<file path="src/rtl/cpu_bus_pkg.sv">
// Shared definitions for the CPU bus arbiter: FSM state encodings, requester
// indices, default bus widths and a state-to-grant decode helper.
package cpu_bus_pkg;

    localparam int unsigned DEF_ADDR_W = 16;
    localparam int unsigned DEF_DATA_W = 8;
    localparam int unsigned N_REQ      = 3;
    localparam int unsigned ST_W       = 3;

    // FSM state encodings
    localparam logic [2:0] ST_IDLE    = 3'd0;
    localparam logic [2:0] ST_OWN_DMA = 3'd1;
    localparam logic [2:0] ST_OWN_IRQ = 3'd2;
    localparam logic [2:0] ST_OWN_IE  = 3'd3;
    localparam logic [2:0] ST_GAP     = 3'd4;

    // Requester indices into the grant vector
    localparam logic [1:0] DMA = 2'd0;
    localparam logic [1:0] IRQ = 2'd1;
    localparam logic [1:0] IE  = 2'd2;

    // One-hot grant vector owned by a given state; zero in IDLE and GAP
    function automatic logic [N_REQ-1:0] gnt_of_state(input logic [ST_W-1:0] st);
        logic [N_REQ-1:0] g;
        g = '0;
        case (st)
            ST_OWN_DMA: g[DMA] = 1'b1;
            ST_OWN_IRQ: g[IRQ] = 1'b1;
            ST_OWN_IE:  g[IE]  = 1'b1;
            default:    g      = '0;
        endcase
        return g;
    endfunction

endpackage

</file>
<file path="src/rtl/cpu_bus_mux.sv">
// Combinational 3:1 bus mux keyed by the registered grant vector.
// Ports:
//   gnt                       grant vector, one-hot or all-zero (index DMA/IRQ/IE)
//   dma_* / irq_* / ie_*      requester address, write data, write enable
//   addr_c / wdata_c / we_c   selected bus signals; all zero when no grant is active
module cpu_bus_mux
    import cpu_bus_pkg::*;
#(
    parameter int unsigned ADDR_W = DEF_ADDR_W,
    parameter int unsigned DATA_W = DEF_DATA_W
) (
    input  logic [N_REQ-1:0]  gnt,
    input  logic [ADDR_W-1:0] dma_addr,
    input  logic [DATA_W-1:0] dma_wdata,
    input  logic              dma_we,
    input  logic [ADDR_W-1:0] irq_addr,
    input  logic [DATA_W-1:0] irq_wdata,
    input  logic              irq_we,
    input  logic [ADDR_W-1:0] ie_addr,
    input  logic [DATA_W-1:0] ie_wdata,
    input  logic              ie_we,
    output logic [ADDR_W-1:0] addr_c,
    output logic [DATA_W-1:0] wdata_c,
    output logic              we_c
);

    // Grant is one-hot, so the if-chain order carries no priority meaning
    always_comb begin
        addr_c  = '0;
        wdata_c = '0;
        we_c    = 1'b0;
        if (gnt[DMA]) begin
            addr_c  = dma_addr;
            wdata_c = dma_wdata;
            we_c    = dma_we;
        end else if (gnt[IRQ]) begin
            addr_c  = irq_addr;
            wdata_c = irq_wdata;
            we_c    = irq_we;
        end else if (gnt[IE]) begin
            addr_c  = ie_addr;
            wdata_c = ie_wdata;
            we_c    = ie_we;
        end
    end

endmodule

</file>
<file path="src/rtl/cpu_bus_arbiter.sv">
// CPU memory bus arbiter for the OAM DMA engine, interrupt handler and
// instruction engine. Non-preemptive fixed priority (DMA > IRQ > IE), a dead
// GAP cycle on every ownership change, and DMA grants aligned so the first
// DMA-owned cycle is always an even CPU cycle.
// Ports:
//   clk, rst                       clock, asynchronous active-low reset
//   {dma,irq,ie}_req/addr/wdata/we requester bus requests and payloads
//   {dma,irq,ie}_gnt               registered grants, one-hot or all-zero
//   halt_ie, halt_irq              stall outputs: requesting but not granted
//   mem_addr/mem_wdata/mem_we      bus to the CPU address space
//   mem_rdata -> rdata             read data broadcast to all masters
//   cyc_par                        CPU cycle parity, toggles every clk
module cpu_bus_arbiter
    import cpu_bus_pkg::*;
#(
    parameter int unsigned ADDR_W = DEF_ADDR_W,
    parameter int unsigned DATA_W = DEF_DATA_W
) (
    input  logic              clk,
    input  logic              rst,
    input  logic              dma_req,
    input  logic [ADDR_W-1:0] dma_addr,
    input  logic [DATA_W-1:0] dma_wdata,
    input  logic              dma_we,
    input  logic              irq_req,
    input  logic [ADDR_W-1:0] irq_addr,
    input  logic [DATA_W-1:0] irq_wdata,
    input  logic              irq_we,
    input  logic              ie_req,
    input  logic [ADDR_W-1:0] ie_addr,
    input  logic [DATA_W-1:0] ie_wdata,
    input  logic              ie_we,
    output logic              dma_gnt,
    output logic              irq_gnt,
    output logic              ie_gnt,
    output logic              halt_ie,
    output logic              halt_irq,
    output logic [ADDR_W-1:0] mem_addr,
    output logic [DATA_W-1:0] mem_wdata,
    output logic              mem_we,
    input  logic [DATA_W-1:0] mem_rdata,
    output logic [DATA_W-1:0] rdata,
    output logic              cyc_par
);

    logic [ST_W-1:0]  state_q,   state_d;
    logic [N_REQ-1:0] gnt_q,     gnt_d;
    logic             cyc_par_q, cyc_par_d;

    // State, grant and parity registers; reset drops grants asynchronously
    always_ff @(posedge clk or negedge rst) begin
        if (!rst) begin
            state_q   <= ST_IDLE;
            gnt_q     <= '0;
            cyc_par_q <= 1'b0;
        end else begin
            state_q   <= state_d;
            gnt_q     <= gnt_d;
            cyc_par_q <= cyc_par_d;
        end
    end

    // Next-state logic; owners are never preempted, decisions happen only in IDLE/GAP
    always_comb begin
        state_d   = state_q;
        cyc_par_d = ~cyc_par_q;
        case (state_q)
            ST_IDLE, ST_GAP: begin
                if (dma_req) begin
                    // Entering on an odd cycle makes the first DMA-owned cycle even.
                    // Holding here blocks lower requesters so DMA cannot starve.
                    state_d = cyc_par_q ? ST_OWN_DMA : ST_IDLE;
                end else if (irq_req) begin
                    state_d = ST_OWN_IRQ;
                end else if (ie_req) begin
                    state_d = ST_OWN_IE;
                end else begin
                    state_d = ST_IDLE;
                end
            end
            ST_OWN_DMA: if (!dma_req) state_d = ST_GAP;
            ST_OWN_IRQ: if (!irq_req) state_d = ST_GAP;
            ST_OWN_IE:  if (!ie_req)  state_d = ST_GAP;
            default:    state_d = ST_IDLE;
        endcase
        gnt_d = gnt_of_state(state_d);
    end

    assign dma_gnt = gnt_q[DMA];
    assign irq_gnt = gnt_q[IRQ];
    assign ie_gnt  = gnt_q[IE];
    assign cyc_par = cyc_par_q;

    // Stalls are combinational so a master halts in the same cycle it requests
    assign halt_ie  = ie_req  && !gnt_q[IE];
    assign halt_irq = irq_req && !gnt_q[IRQ];

    // Synchronous memory already delivers data one cycle after the address
    assign rdata = mem_rdata;

    cpu_bus_mux #(
        .ADDR_W (ADDR_W),
        .DATA_W (DATA_W)
    ) u_mux (
        .gnt       (gnt_q),
        .dma_addr  (dma_addr),
        .dma_wdata (dma_wdata),
        .dma_we    (dma_we),
        .irq_addr  (irq_addr),
        .irq_wdata (irq_wdata),
        .irq_we    (irq_we),
        .ie_addr   (ie_addr),
        .ie_wdata  (ie_wdata),
        .ie_we     (ie_we),
        .addr_c    (mem_addr),
        .wdata_c   (mem_wdata),
        .we_c      (mem_we)
    );

endmodule
</file>
<file path="config.mk">
export PLATFORM = asap7
export DESIGN_NAME = cpu_bus_arbiter
export DESIGN_NICKNAME = d
export VERILOG_FILES = /design/src/rtl/cpu_bus_pkg.sv /design/src/rtl/cpu_bus_mux.sv /design/src/rtl/cpu_bus_arbiter.sv
export SDC_FILE = /design/constraint.sdc
export NUM_CORES = 1
export LEC_CHECK = 0
export BUFFER_PORTS_ARGS = -buffer_cell BUFx2_ASAP7_75t_R
export CELL_PAD_IN_SITES_DETAIL_PLACEMENT = 1
export CELL_PAD_IN_SITES_GLOBAL_PLACEMENT = 2
export CORE_ASPECT_RATIO = 0.75
export CORE_MARGIN = 0.75
export CORE_UTILIZATION = 16
export CORNER = TC
export DETAILED_ROUTE_END_ITERATION = 10
export PLACE_DENSITY = 0.79
export SKIP_CTS_REPAIR_TIMING = 1
export SYNTH_ARGS = -nofsm -noshare
export SYNTH_HDL_FRONTEND = slang
export SYNTH_HIERARCHICAL = 1
export SYNTH_MINIMUM_KEEP_SIZE = 0
export SYNTH_SLANG_ARGS = --single-unit
</file>
<file path="constraint.sdc">
# times in ps, capacitances in fF
create_clock -name clk -period 185 [get_ports clk]
set_input_delay 0 -clock clk [delete_from_list [all_inputs] [get_ports clk]]
set_output_delay 0 -clock clk [all_outputs]
set_load 5 [all_outputs]
</file>
==> summary.txt, run 1 <==
Run status
  • Outcome: finished, violations left
  • Violated checks: setup timing

STA
  • FMAX: about 4200 MHz
  • Slew headroom: about four fifths
  • Final Critical Period: ~240 ps
  • WHS: about 0.1 ps
  • Final worst path period share: 129%
  • Setup tns final: -1266 ps
  • Worst slew pin tran: between 70 and 80 ps
  • Setup violations, final: 29
  • RSZ-0062 raised after global routing: true
  • Final Hold Fails: 0
  • Pins Over Slew Limit: 0
  • Final worst slack: -52.8 ps
  • Final Skew: roughly 1.4 ps

Routing
  • DR iter-0 viols: 29
  • Final WL: around 600 microns
  • M3 Wirelength: approximately 240 microns
  • DRC: 0
  • Detailed Routing Iterations Pass 1: 3
  • DR WL M4: approximately 62 microns
  • Vias: 1872
  • Routed WL per cell: 1.93 microns
  • Final ANT Viol Nets: 0
  • Wire length on M2: 255 microns
  • Vias per inst: approximately 6.0

Yosys
  • Distinct cells, synth: 20
  • Post-Syn Area: approximately 15 sq um
  • Adder-cell area share of the yosys netlist: 0%
  • Xor-xnor portion of the synthesized cell area: 0%
  • Simple-gate share of the synthesized area: 22.0%
  • Seq/Total Area, Yosys: 17.6%
  • Main combinational cell family by area after synthesis: compound AO/OA/AOI/OAI gates
  • Ys Warns: 33
  • Synth Instances: 132
  • Syn Area/Cell: around 0.11 sq um
  • Compound-Gate Fraction of Synth Area: a little over two fifths
  • #FFs+latches synth: 7

Place
  • Post-Place Worst Slack: -2.01 ps
  • GP Congestion: ~0.54
  • DP Cell Count: 297
  • HPWL Detailed: 451 microns
  • Post-Place Cell Area: approximately 24 sq um
  • IO buf count: between 100 and 150

Die
  • Initial Util: between 10% and 20%
  • Die H: roughly 9.9 microns
  • Core box area: 90.5 sq um
  • Die ar.: roughly 130 sq um
  • Rows: 30
  • IO Count: ~130
  • Die W: roughly 13 microns

Final layout
  • Area delta synth->final: 72.1%
  • N_diodes: 0
  • # fillers: around 560
  • Design area: between 20 and 30 sq um
  • Total Nets Final: 340
  • Finished Layout Cells: around 310
  • Share of layout cells above drive strength 1: a little over 70%
  • Final core occ: 28.7%

Clock tree
  • Clock buffer depth: 2
  • Worst-path clk slew: around 13 ps
  • Root Buffer: BUFx4
  • Clock buffer count from CTS: 3
  • H-tree depth: 1
  • CTS tree: built
  • Clock sink count: 7
  • Worst skew pair latency: roughly 46 ps

Pwr
  • Leakage: ~25 nW
  • Overall power: 0.797 mW
  • VDD IR max: just under 7000 uV
  • Power Density: between 30000 and 40000 nW/um^2

Worst setup path
  • WP data required: around 190 ps
  • Startpoint Class: register
  • Setup crit end kind: primary output
  • WS Path Type: register to primary output
  • Worst EP arrival: roughly 240 ps
  • Crit-path max FO: 16
  • R2R cell count: 4

Hold path
  • Hold Crit Class: primary input to primary output
  • WHS Path Cells: 0

Global route
  • Largest net degree at the start of global routing: 26
  • All-layer global routing usage: about 5.3%
  • Gr ovfl total: 0
  • Vias in the first global route: around 1900
  • First-pass GRT wire length: between 800 and 900 microns

Job
  • # Max-Cap Violations: 0
worst paths after layout:
kind / start / end / slack (ps)
hold reg to reg: cyc_par / cyc_par / 47
setup / recovery: gnt_q[1] / mem_wdata[1] / -53
min in group asynchronous: rst / state_q[2] / 12
max in group asynchronous: rst / cyc_par / 159
setup reg to reg: state_q[1] / state_q[0] / -1
hold / removal: mem_rdata[5] / rdata[5] / 0.1
layout make-up:
type	count	area (sq um)	share of cell area [%]
tie	7	0.306	1.18
tap	60	1.75	6.74
sequential	7	2.65	10.2
clock buffer	4	0.379	1.46
inverter	10	0.627	2.41
multi-input combinational	94	9.97	38.4
timing repair buffer	129	10.3	39.6
report_power, final:
part	switching, mW	internal (mW)	total [mW]
Clock	0.0167	0.0342	0.0509
Combinational	0.349	0.325	0.673
Sequential	0.0150	0.0574	0.0723
Total	0.381	0.416	0.797
state kept, by name, summed over array words and instances (netlist names):
| name | cells |
|---|---|
| cyc_par | 1 |
| state_q | 3 |
| gnt_q | 3 |
critical path: stages, from the launching register on:
cell,delay [ps]
DFFASRHQNx1,65
INVx3,19
BUFx6f,27
AO21x1,24
OA22x2,25
BUFx2,27
cells in the final DEF, fill, tap and decap left out, drive strengths merged, types with 3 or more instances in the layout:
master / n
AND2: 8
AND3: 27
AO21: 27
BUF: 133
DFFASRHQN: 7
INV: 10
OA21: 3
OA22: 25
TIEHI: 7
metal layers:
metal	share of wire [%]	GRT usage [%]
M6	0	0.154
M2	43	12.9
M5	7.3	2.76
M3	40	8.81
M7	0	0
M4	10	1.86
synthesized netlist by cell type:
library cell	count	area share [%]
AND4x2	1	0.77
NOR2x1	1	0.58
AO221x2	1	1.1
DFFASRHQNx1	7	18
OA22x2	25	24
BUFx6f	5	4.8
INVx1	7	2.0
OA211x2	1	0.77
AND2x4	1	0.97
INVx5	1	0.68
AND3x1	27	16
INVx2	1	0.39
AO21x1	27	16
BUFx4f	1	0.77
BUFx3	5	2.9
INVx3	1	0.48
TIEHIx1	1	0.29
BUFx2	9	4.3
OA21x2	3	2.0
AND2x2	7	4.1
cells by family after synthesis:
group | count (synthesis)
flip-flops | 7
buffers and inverters | 30
other | 1
AND/OR/NAND/NOR | 37
AO/OA/AOI/OAI | 57
No activity file was read; power rests on OpenSTA's default activity.
==> run 2: changes to the inputs <==
--- a/config.mk
+++ b/config.mk
@@ -13,7 +13,7 @@
 export CORE_UTILIZATION = 16
 export CORNER = TC
 export DETAILED_ROUTE_END_ITERATION = 10
-export PLACE_DENSITY = 0.79
+export PLACE_DENSITY_LB_ADDON = 0.1
 export SKIP_CTS_REPAIR_TIMING = 1
 export SYNTH_ARGS = -nofsm -noshare
 export SYNTH_HDL_FRONTEND = slang
==> summary.txt, run 2 (synthesized netlist as in run 1, its figures left out) <==
Run status
  • Outcome: finished, violations left
  • Violated checks: setup timing

Worst setup path
  • WS Path Type: register to primary output
  • Crit-path max FO: 8
  • Worst path slowest cell: DFFASRHQNx1
  • CP cell instances: INVx3 > BUFx3 > AO21x1 > OA22x2 > BUFx2
  • Startpoint Class: register
  • Setup crit end kind: primary output
  • Worst EP arrival: between 200 and 250 ps
  • WP data required: around 190 ps
  • Crit-path max cell delay: approximately 65 ps

STA
  • Pins Over Slew Limit: 0
  • Final worst slack: -53.1 ps
  • RSZ-0062 raised after global routing: true
  • Final worst path period share: 129%
  • Slew headroom: between 70% and 80%
  • Worst slew pin tran: around 66 ps
  • Setup tns final: -1158 ps
  • Final Skew: about 1.9 ps
  • Setup violations, final: 25
  • WHS: approximately 0.1 ps
  • Final Critical Period: about 240 ps
  • FMAX: between 4000 and 5000 MHz
  • Final Hold Fails: 0

Routing
  • M3 Wirelength: 259 microns
  • DR iter-0 viols: 19
  • Final WL: just over 600 microns
  • DR WL M4: 54 microns
  • Vias per inst: 5.95
  • Final ANT Viol Nets: 0
  • DRC: 0
  • Routed WL per cell: ~2 microns
  • Detailed Routing Iterations Pass 1: 2
  • Wire length on M2: between 200 and 300 microns
  • Vias: about 1900

Global route
  • Vias in the first global route: 1875
  • Gr ovfl total: 0
  • All-layer global routing usage: 5.71%
  • First-pass GRT wire length: between 900 and 1000 microns
  • Largest net degree at the start of global routing: 26

Pwr
  • Switch share: between 40% and 50%
  • Combinational group share of total power: ~84%
  • Leakage: approximately 27 nW
  • Register share of total power: 8.1%
  • VDD IR max: ~6400 uV
  • Clock power share: under 10%
  • Internal Power: ~0.49 mW
  • Power Density: roughly 32000 nW/um^2
  • Net Switching: ~0.4 mW

Place
  • Post-Place Cell Area: ~24 sq um
  • Post-Place Worst Slack: -3.66 ps
  • HPWL Detailed: roughly 480 microns
  • GP Congestion: between 0.5 and 0.6
  • DP Cell Count: around 300
  • IO buf count: 110

Die
  • Die H: approximately 9.9 microns
  • Initial Util: 16.7%
  • Die W: between 10 and 15 microns
  • Rows: 30
  • Die ar.: 126 sq um
  • IO Count: between 100 and 150
  • Core box area: just over 90 sq um

Final layout
  • Commonest cells after routing, fill and taps aside: 97 x BUFx2, 27 x AND3x1, 27 x AO21x1, 25 x OA22x2, 21 x BUFx6f
  • Area delta synth->final: 79.3%
  • Design area: ~27 sq um
  • Commonest non-fill, non-tap cell in the layout: BUFx2
  • N_diodes: 0
  • Share of layout cells above drive strength 1: a little under three quarters
  • Total Nets Final: ~340
  • Finished Layout Cells: 312

Job
  • # Max-Cap Violations: 0

Clock tree
  • Worst-path clk slew: ~13 ps
  • CTS tree: built
  • Clock buffer count from CTS: 3
  • Clock sink count: 7
  • Worst skew pair latency: between 40 and 50 ps
  • H-tree depth: 1
  • Root Buffer: BUFx4
  • Clock buffer depth: 2

Hold path
  • Hold Crit Class: primary input to primary output
==> run 2: final cells by class <==
cell class	count	area (sq um)
well taps	60	1.75
clock buffers	4	0.510
multi-input cells	94	9.97
fillers	551	63.5
inverters	10	0.627
tie cells	7	0.306
flip-flops and latches	7	2.65
repair buffers	130	11.2
==> run 2: power groups by stage <==
stage               clock network (mW)  logic (mW)  registers (mW)
floorplan                            0       0.488          0.0732
global placement                     0       0.647          0.0727
detailed placement                   0       0.641          0.0726
CTS                             0.0705       0.643          0.0718
global route                    0.0724       0.764          0.0723
finish                          0.0703       0.737          0.0709
==> run 2: critical path, delay by kind of cell, from the launching register on <==
kind | cells | cell delay, ps
buffers and inverters | 3 | 76
flip-flops | 1 | 65
AO/OA/AOI/OAI | 2 | 49
==> run 2: metal layers <==
layer	track usage, %	part of all wire [%]	vias up
M2	13.1	41	907
M7	0	0	-
M6	0.0512	0	0
M1	-	-	711
M4	1.80	8.8	86
M3	10.4	42	150
M5	2.62	8.1	2
==> run 2: worst paths after layout <==
check	from	to	slack, ps	depth (start not counted)
min in group asynchronous	rst	cyc_par	11	5
max in group asynchronous	rst	gnt_q[1]	160	5
max reg2reg	state_q[1]	state_q[1]	0.2	3
min	mem_rdata[4]	rdata[4]	0.1	0
min reg2reg	cyc_par	cyc_par	48	0
max	gnt_q[1]	mem_addr[5]	-53	5
==> run 2: stage by stage <==
step / total power, mW / util, %
3_5_place_dp: 0.713 / 27.0
6_report: 0.878 / 29.9
3_3_place_gp: 0.720 / 27.0
2_1_floorplan: 0.561 / -
5_1_grt: 0.909 / 29.9
4_1_cts: 0.785 / 27.6
==> run 3: changes to the inputs <==
--- a/config.mk
+++ b/config.mk
@@ -5,15 +5,15 @@
 export SDC_FILE = /design/constraint.sdc
 export NUM_CORES = 1
 export LEC_CHECK = 0
-export BUFFER_PORTS_ARGS = -buffer_cell BUFx2_ASAP7_75t_R
 export CELL_PAD_IN_SITES_DETAIL_PLACEMENT = 1
 export CELL_PAD_IN_SITES_GLOBAL_PLACEMENT = 2
 export CORE_ASPECT_RATIO = 0.75
 export CORE_MARGIN = 0.75
-export CORE_UTILIZATION = 16
+export CORE_UTILIZATION = 28
 export CORNER = TC
 export DETAILED_ROUTE_END_ITERATION = 10
-export PLACE_DENSITY_LB_ADDON = 0.1
+export DONT_BUFFER_PORTS = 1
+export PLACE_DENSITY = 0.85
 export SKIP_CTS_REPAIR_TIMING = 1
 export SYNTH_ARGS = -nofsm -noshare
 export SYNTH_HDL_FRONTEND = slang
==> summary.txt, run 3 (synthesized netlist as in run 1, its figures left out) <==
Run status
  • Outcome: finished, violations left
  • Violated checks: setup timing

Worst setup path
  • Worst EP arrival: approximately 220 ps
  • Reg2reg start: state_q[1]
  • R2r setup slk: -4 ps
  • Startpoint Class: register
  • Endpoint of the worst register-to-register path: state_q[1]
  • WS Path Type: register to primary output
  • WP data required: approximately 190 ps
  • Setup crit end kind: primary output
  • Crit-path max FO: 25
  • R2R cell count: 3

STA
  • Setup violations, final: 28
  • Worst slew pin tran: 67.2 ps
  • RSZ-0062 raised after global routing: true
  • Final Skew: roughly 2.3 ps
  • FMAX: roughly 4500 MHz
  • Slew headroom: between 70 and 80%
  • Final Hold Fails: 0
  • Pins Over Slew Limit: 0
  • Setup tns final: -808 ps
  • Final worst slack: -36.1 ps
  • Final Critical Period: between 200 and 250 ps
  • Final worst path period share: 120%

Global route
  • Gr ovfl total: 0
  • GR M4 Demand/Resource: around 3.0%
  • Largest net degree at the start of global routing: 26
  • Routing usage on M3: between 10% and 20%
  • First-pass GRT wire length: about 640 microns
  • Global routing usage on M2: 12.5%
  • GR peak layer: M2
  • All-layer global routing usage: under 10%
  • Vias in the first global route: ~1400

Routing
  • Detailed Routing Iterations Pass 1: 4
  • Vias: around 1400
  • Final WL: around 470 microns
  • DR iter-0 viols: 19
  • DRC: 0
  • Routed WL per cell: 2.45 microns
  • Final ANT Viol Nets: 0
  • Vias per inst: roughly 7.4

Die
  • Core box area: 52.3 sq um
  • Die H: 7.86 microns
  • Rows: 23
  • IO Count: approximately 130
  • Initial Util: between 20 and 30%
  • Die ar.: about 78 sq um
  • Die W: 9.98 microns

Clock tree
  • Clock sink count: 7
  • H-tree depth: 1
  • Root Buffer: BUFx2
  • CTS tree: built
  • Clock buffer depth: 2
  • Worst skew pair latency: between 30 and 40 ps
  • Worst-path clk slew: 16 ps
  • Clock buffer count from CTS: 3

Hold path
  • Hold wc startpoint: mem_rdata[7]
  • Hold Crit Class: primary input to primary output
  • WHS Path Cells: 0
  • WHS Endpoint: rdata[7]

Final layout
  • Area delta synth->final: 14.7%
  • Share of layout cells above drive strength 1: about 50%
  • Total Nets Final: about 230
  • N_diodes: 0
  • Commonest cells after routing, fill and taps aside: 27 x AND3x1, 27 x AO21x1, 25 x OA22x2, 13 x BUFx2, 9 x BUFx3

Place
  • Post-Place Worst Slack: -4.56 ps
  • HPWL Detailed: ~380 microns
  • IO buf count: 0
  • GP Congestion: 0.561

Pwr
  • VDD IR max: between 8000 and 9000 uV
  • Overall power: between 0.6 and 0.7 mW
  • Leakage: 15.9 nW
  • Power Density: roughly 37000 nW/um^2

Job
  • # Max-Cap Violations: 0
run 3: changes by cell type in the layout (fill, tap and decap cells not counted):
| cell | before | now |
|---|---|---|
| BUFx4f | 2 | 0 |
| AND2x4 | 2 | 1 |
| BUFx6f | 21 | 5 |
| AND2x2 | 6 | 7 |
| BUFx3 | 10 | 9 |
| BUFx2 | 97 | 13 |
| BUFx10 | 1 | 0 |
| BUFx4 | 3 | 0 |
run 3: per-stage QoR:
step	instances	area (sq um)	util, %	hold WS (ps)
final	191	17.3	33.1	0.107
after global routing	191	17.3	33.1	0.115
after CTS	178	16.3	31.1	-62.9
after detailed placement	174	16.0	30.5	-21.1
after global placement	174	16.0	30.5	-21.1
after floorplan	138	15.4	-	-21.2
run 3: where the power goes:
group | internal, mW | total [mW] | switching, mW
Combinational | 0.216 | 0.530 | 0.314
Sequential | 0.0573 | 0.0718 | 0.0145
Clock | 0.0217 | 0.0381 | 0.0164
Total | 0.295 | 0.640 | 0.344
run 3: critical path: stages (launching register included):
cell         delay, ps
DFFASRHQNx1         67
INVx3               23
INVx6               21
AND3x1              32
OA22x2              34
run 3: cell type report:
type | count | area (sq um)
sequential | 7 | 2.65
fill | 323 | 35.0
clock buffer | 4 | 0.292
timing repair buffer | 23 | 2.17
multi-input combinational | 94 | 9.91
tap | 46 | 1.34
tie | 7 | 0.306
inverter | 10 | 0.627
run 3: per-layer routing:
metal	up-vias	wire length [microns]
M5	2	57
M3	147	203
M4	78	67
M7	-	0
M2	687	139
M6	0	0
M1	497	-
run 3: worst max path at each step:
stage	startpoint	end	slack, ps	cells past startpoint
6_report	gnt_q[1]	mem_addr[12]	-36	4
5_1_grt	gnt_q[1]	mem_addr[12]	-45	4
4_1_cts	gnt_q[1]	mem_addr[12]	-35	4
3_5_place_dp	state_q[1]	state_q[1]	-5	3
3_3_place_gp	state_q[1]	state_q[1]	0.03	3
2_1_floorplan	state_q[1]	state_q[1]	-13	4
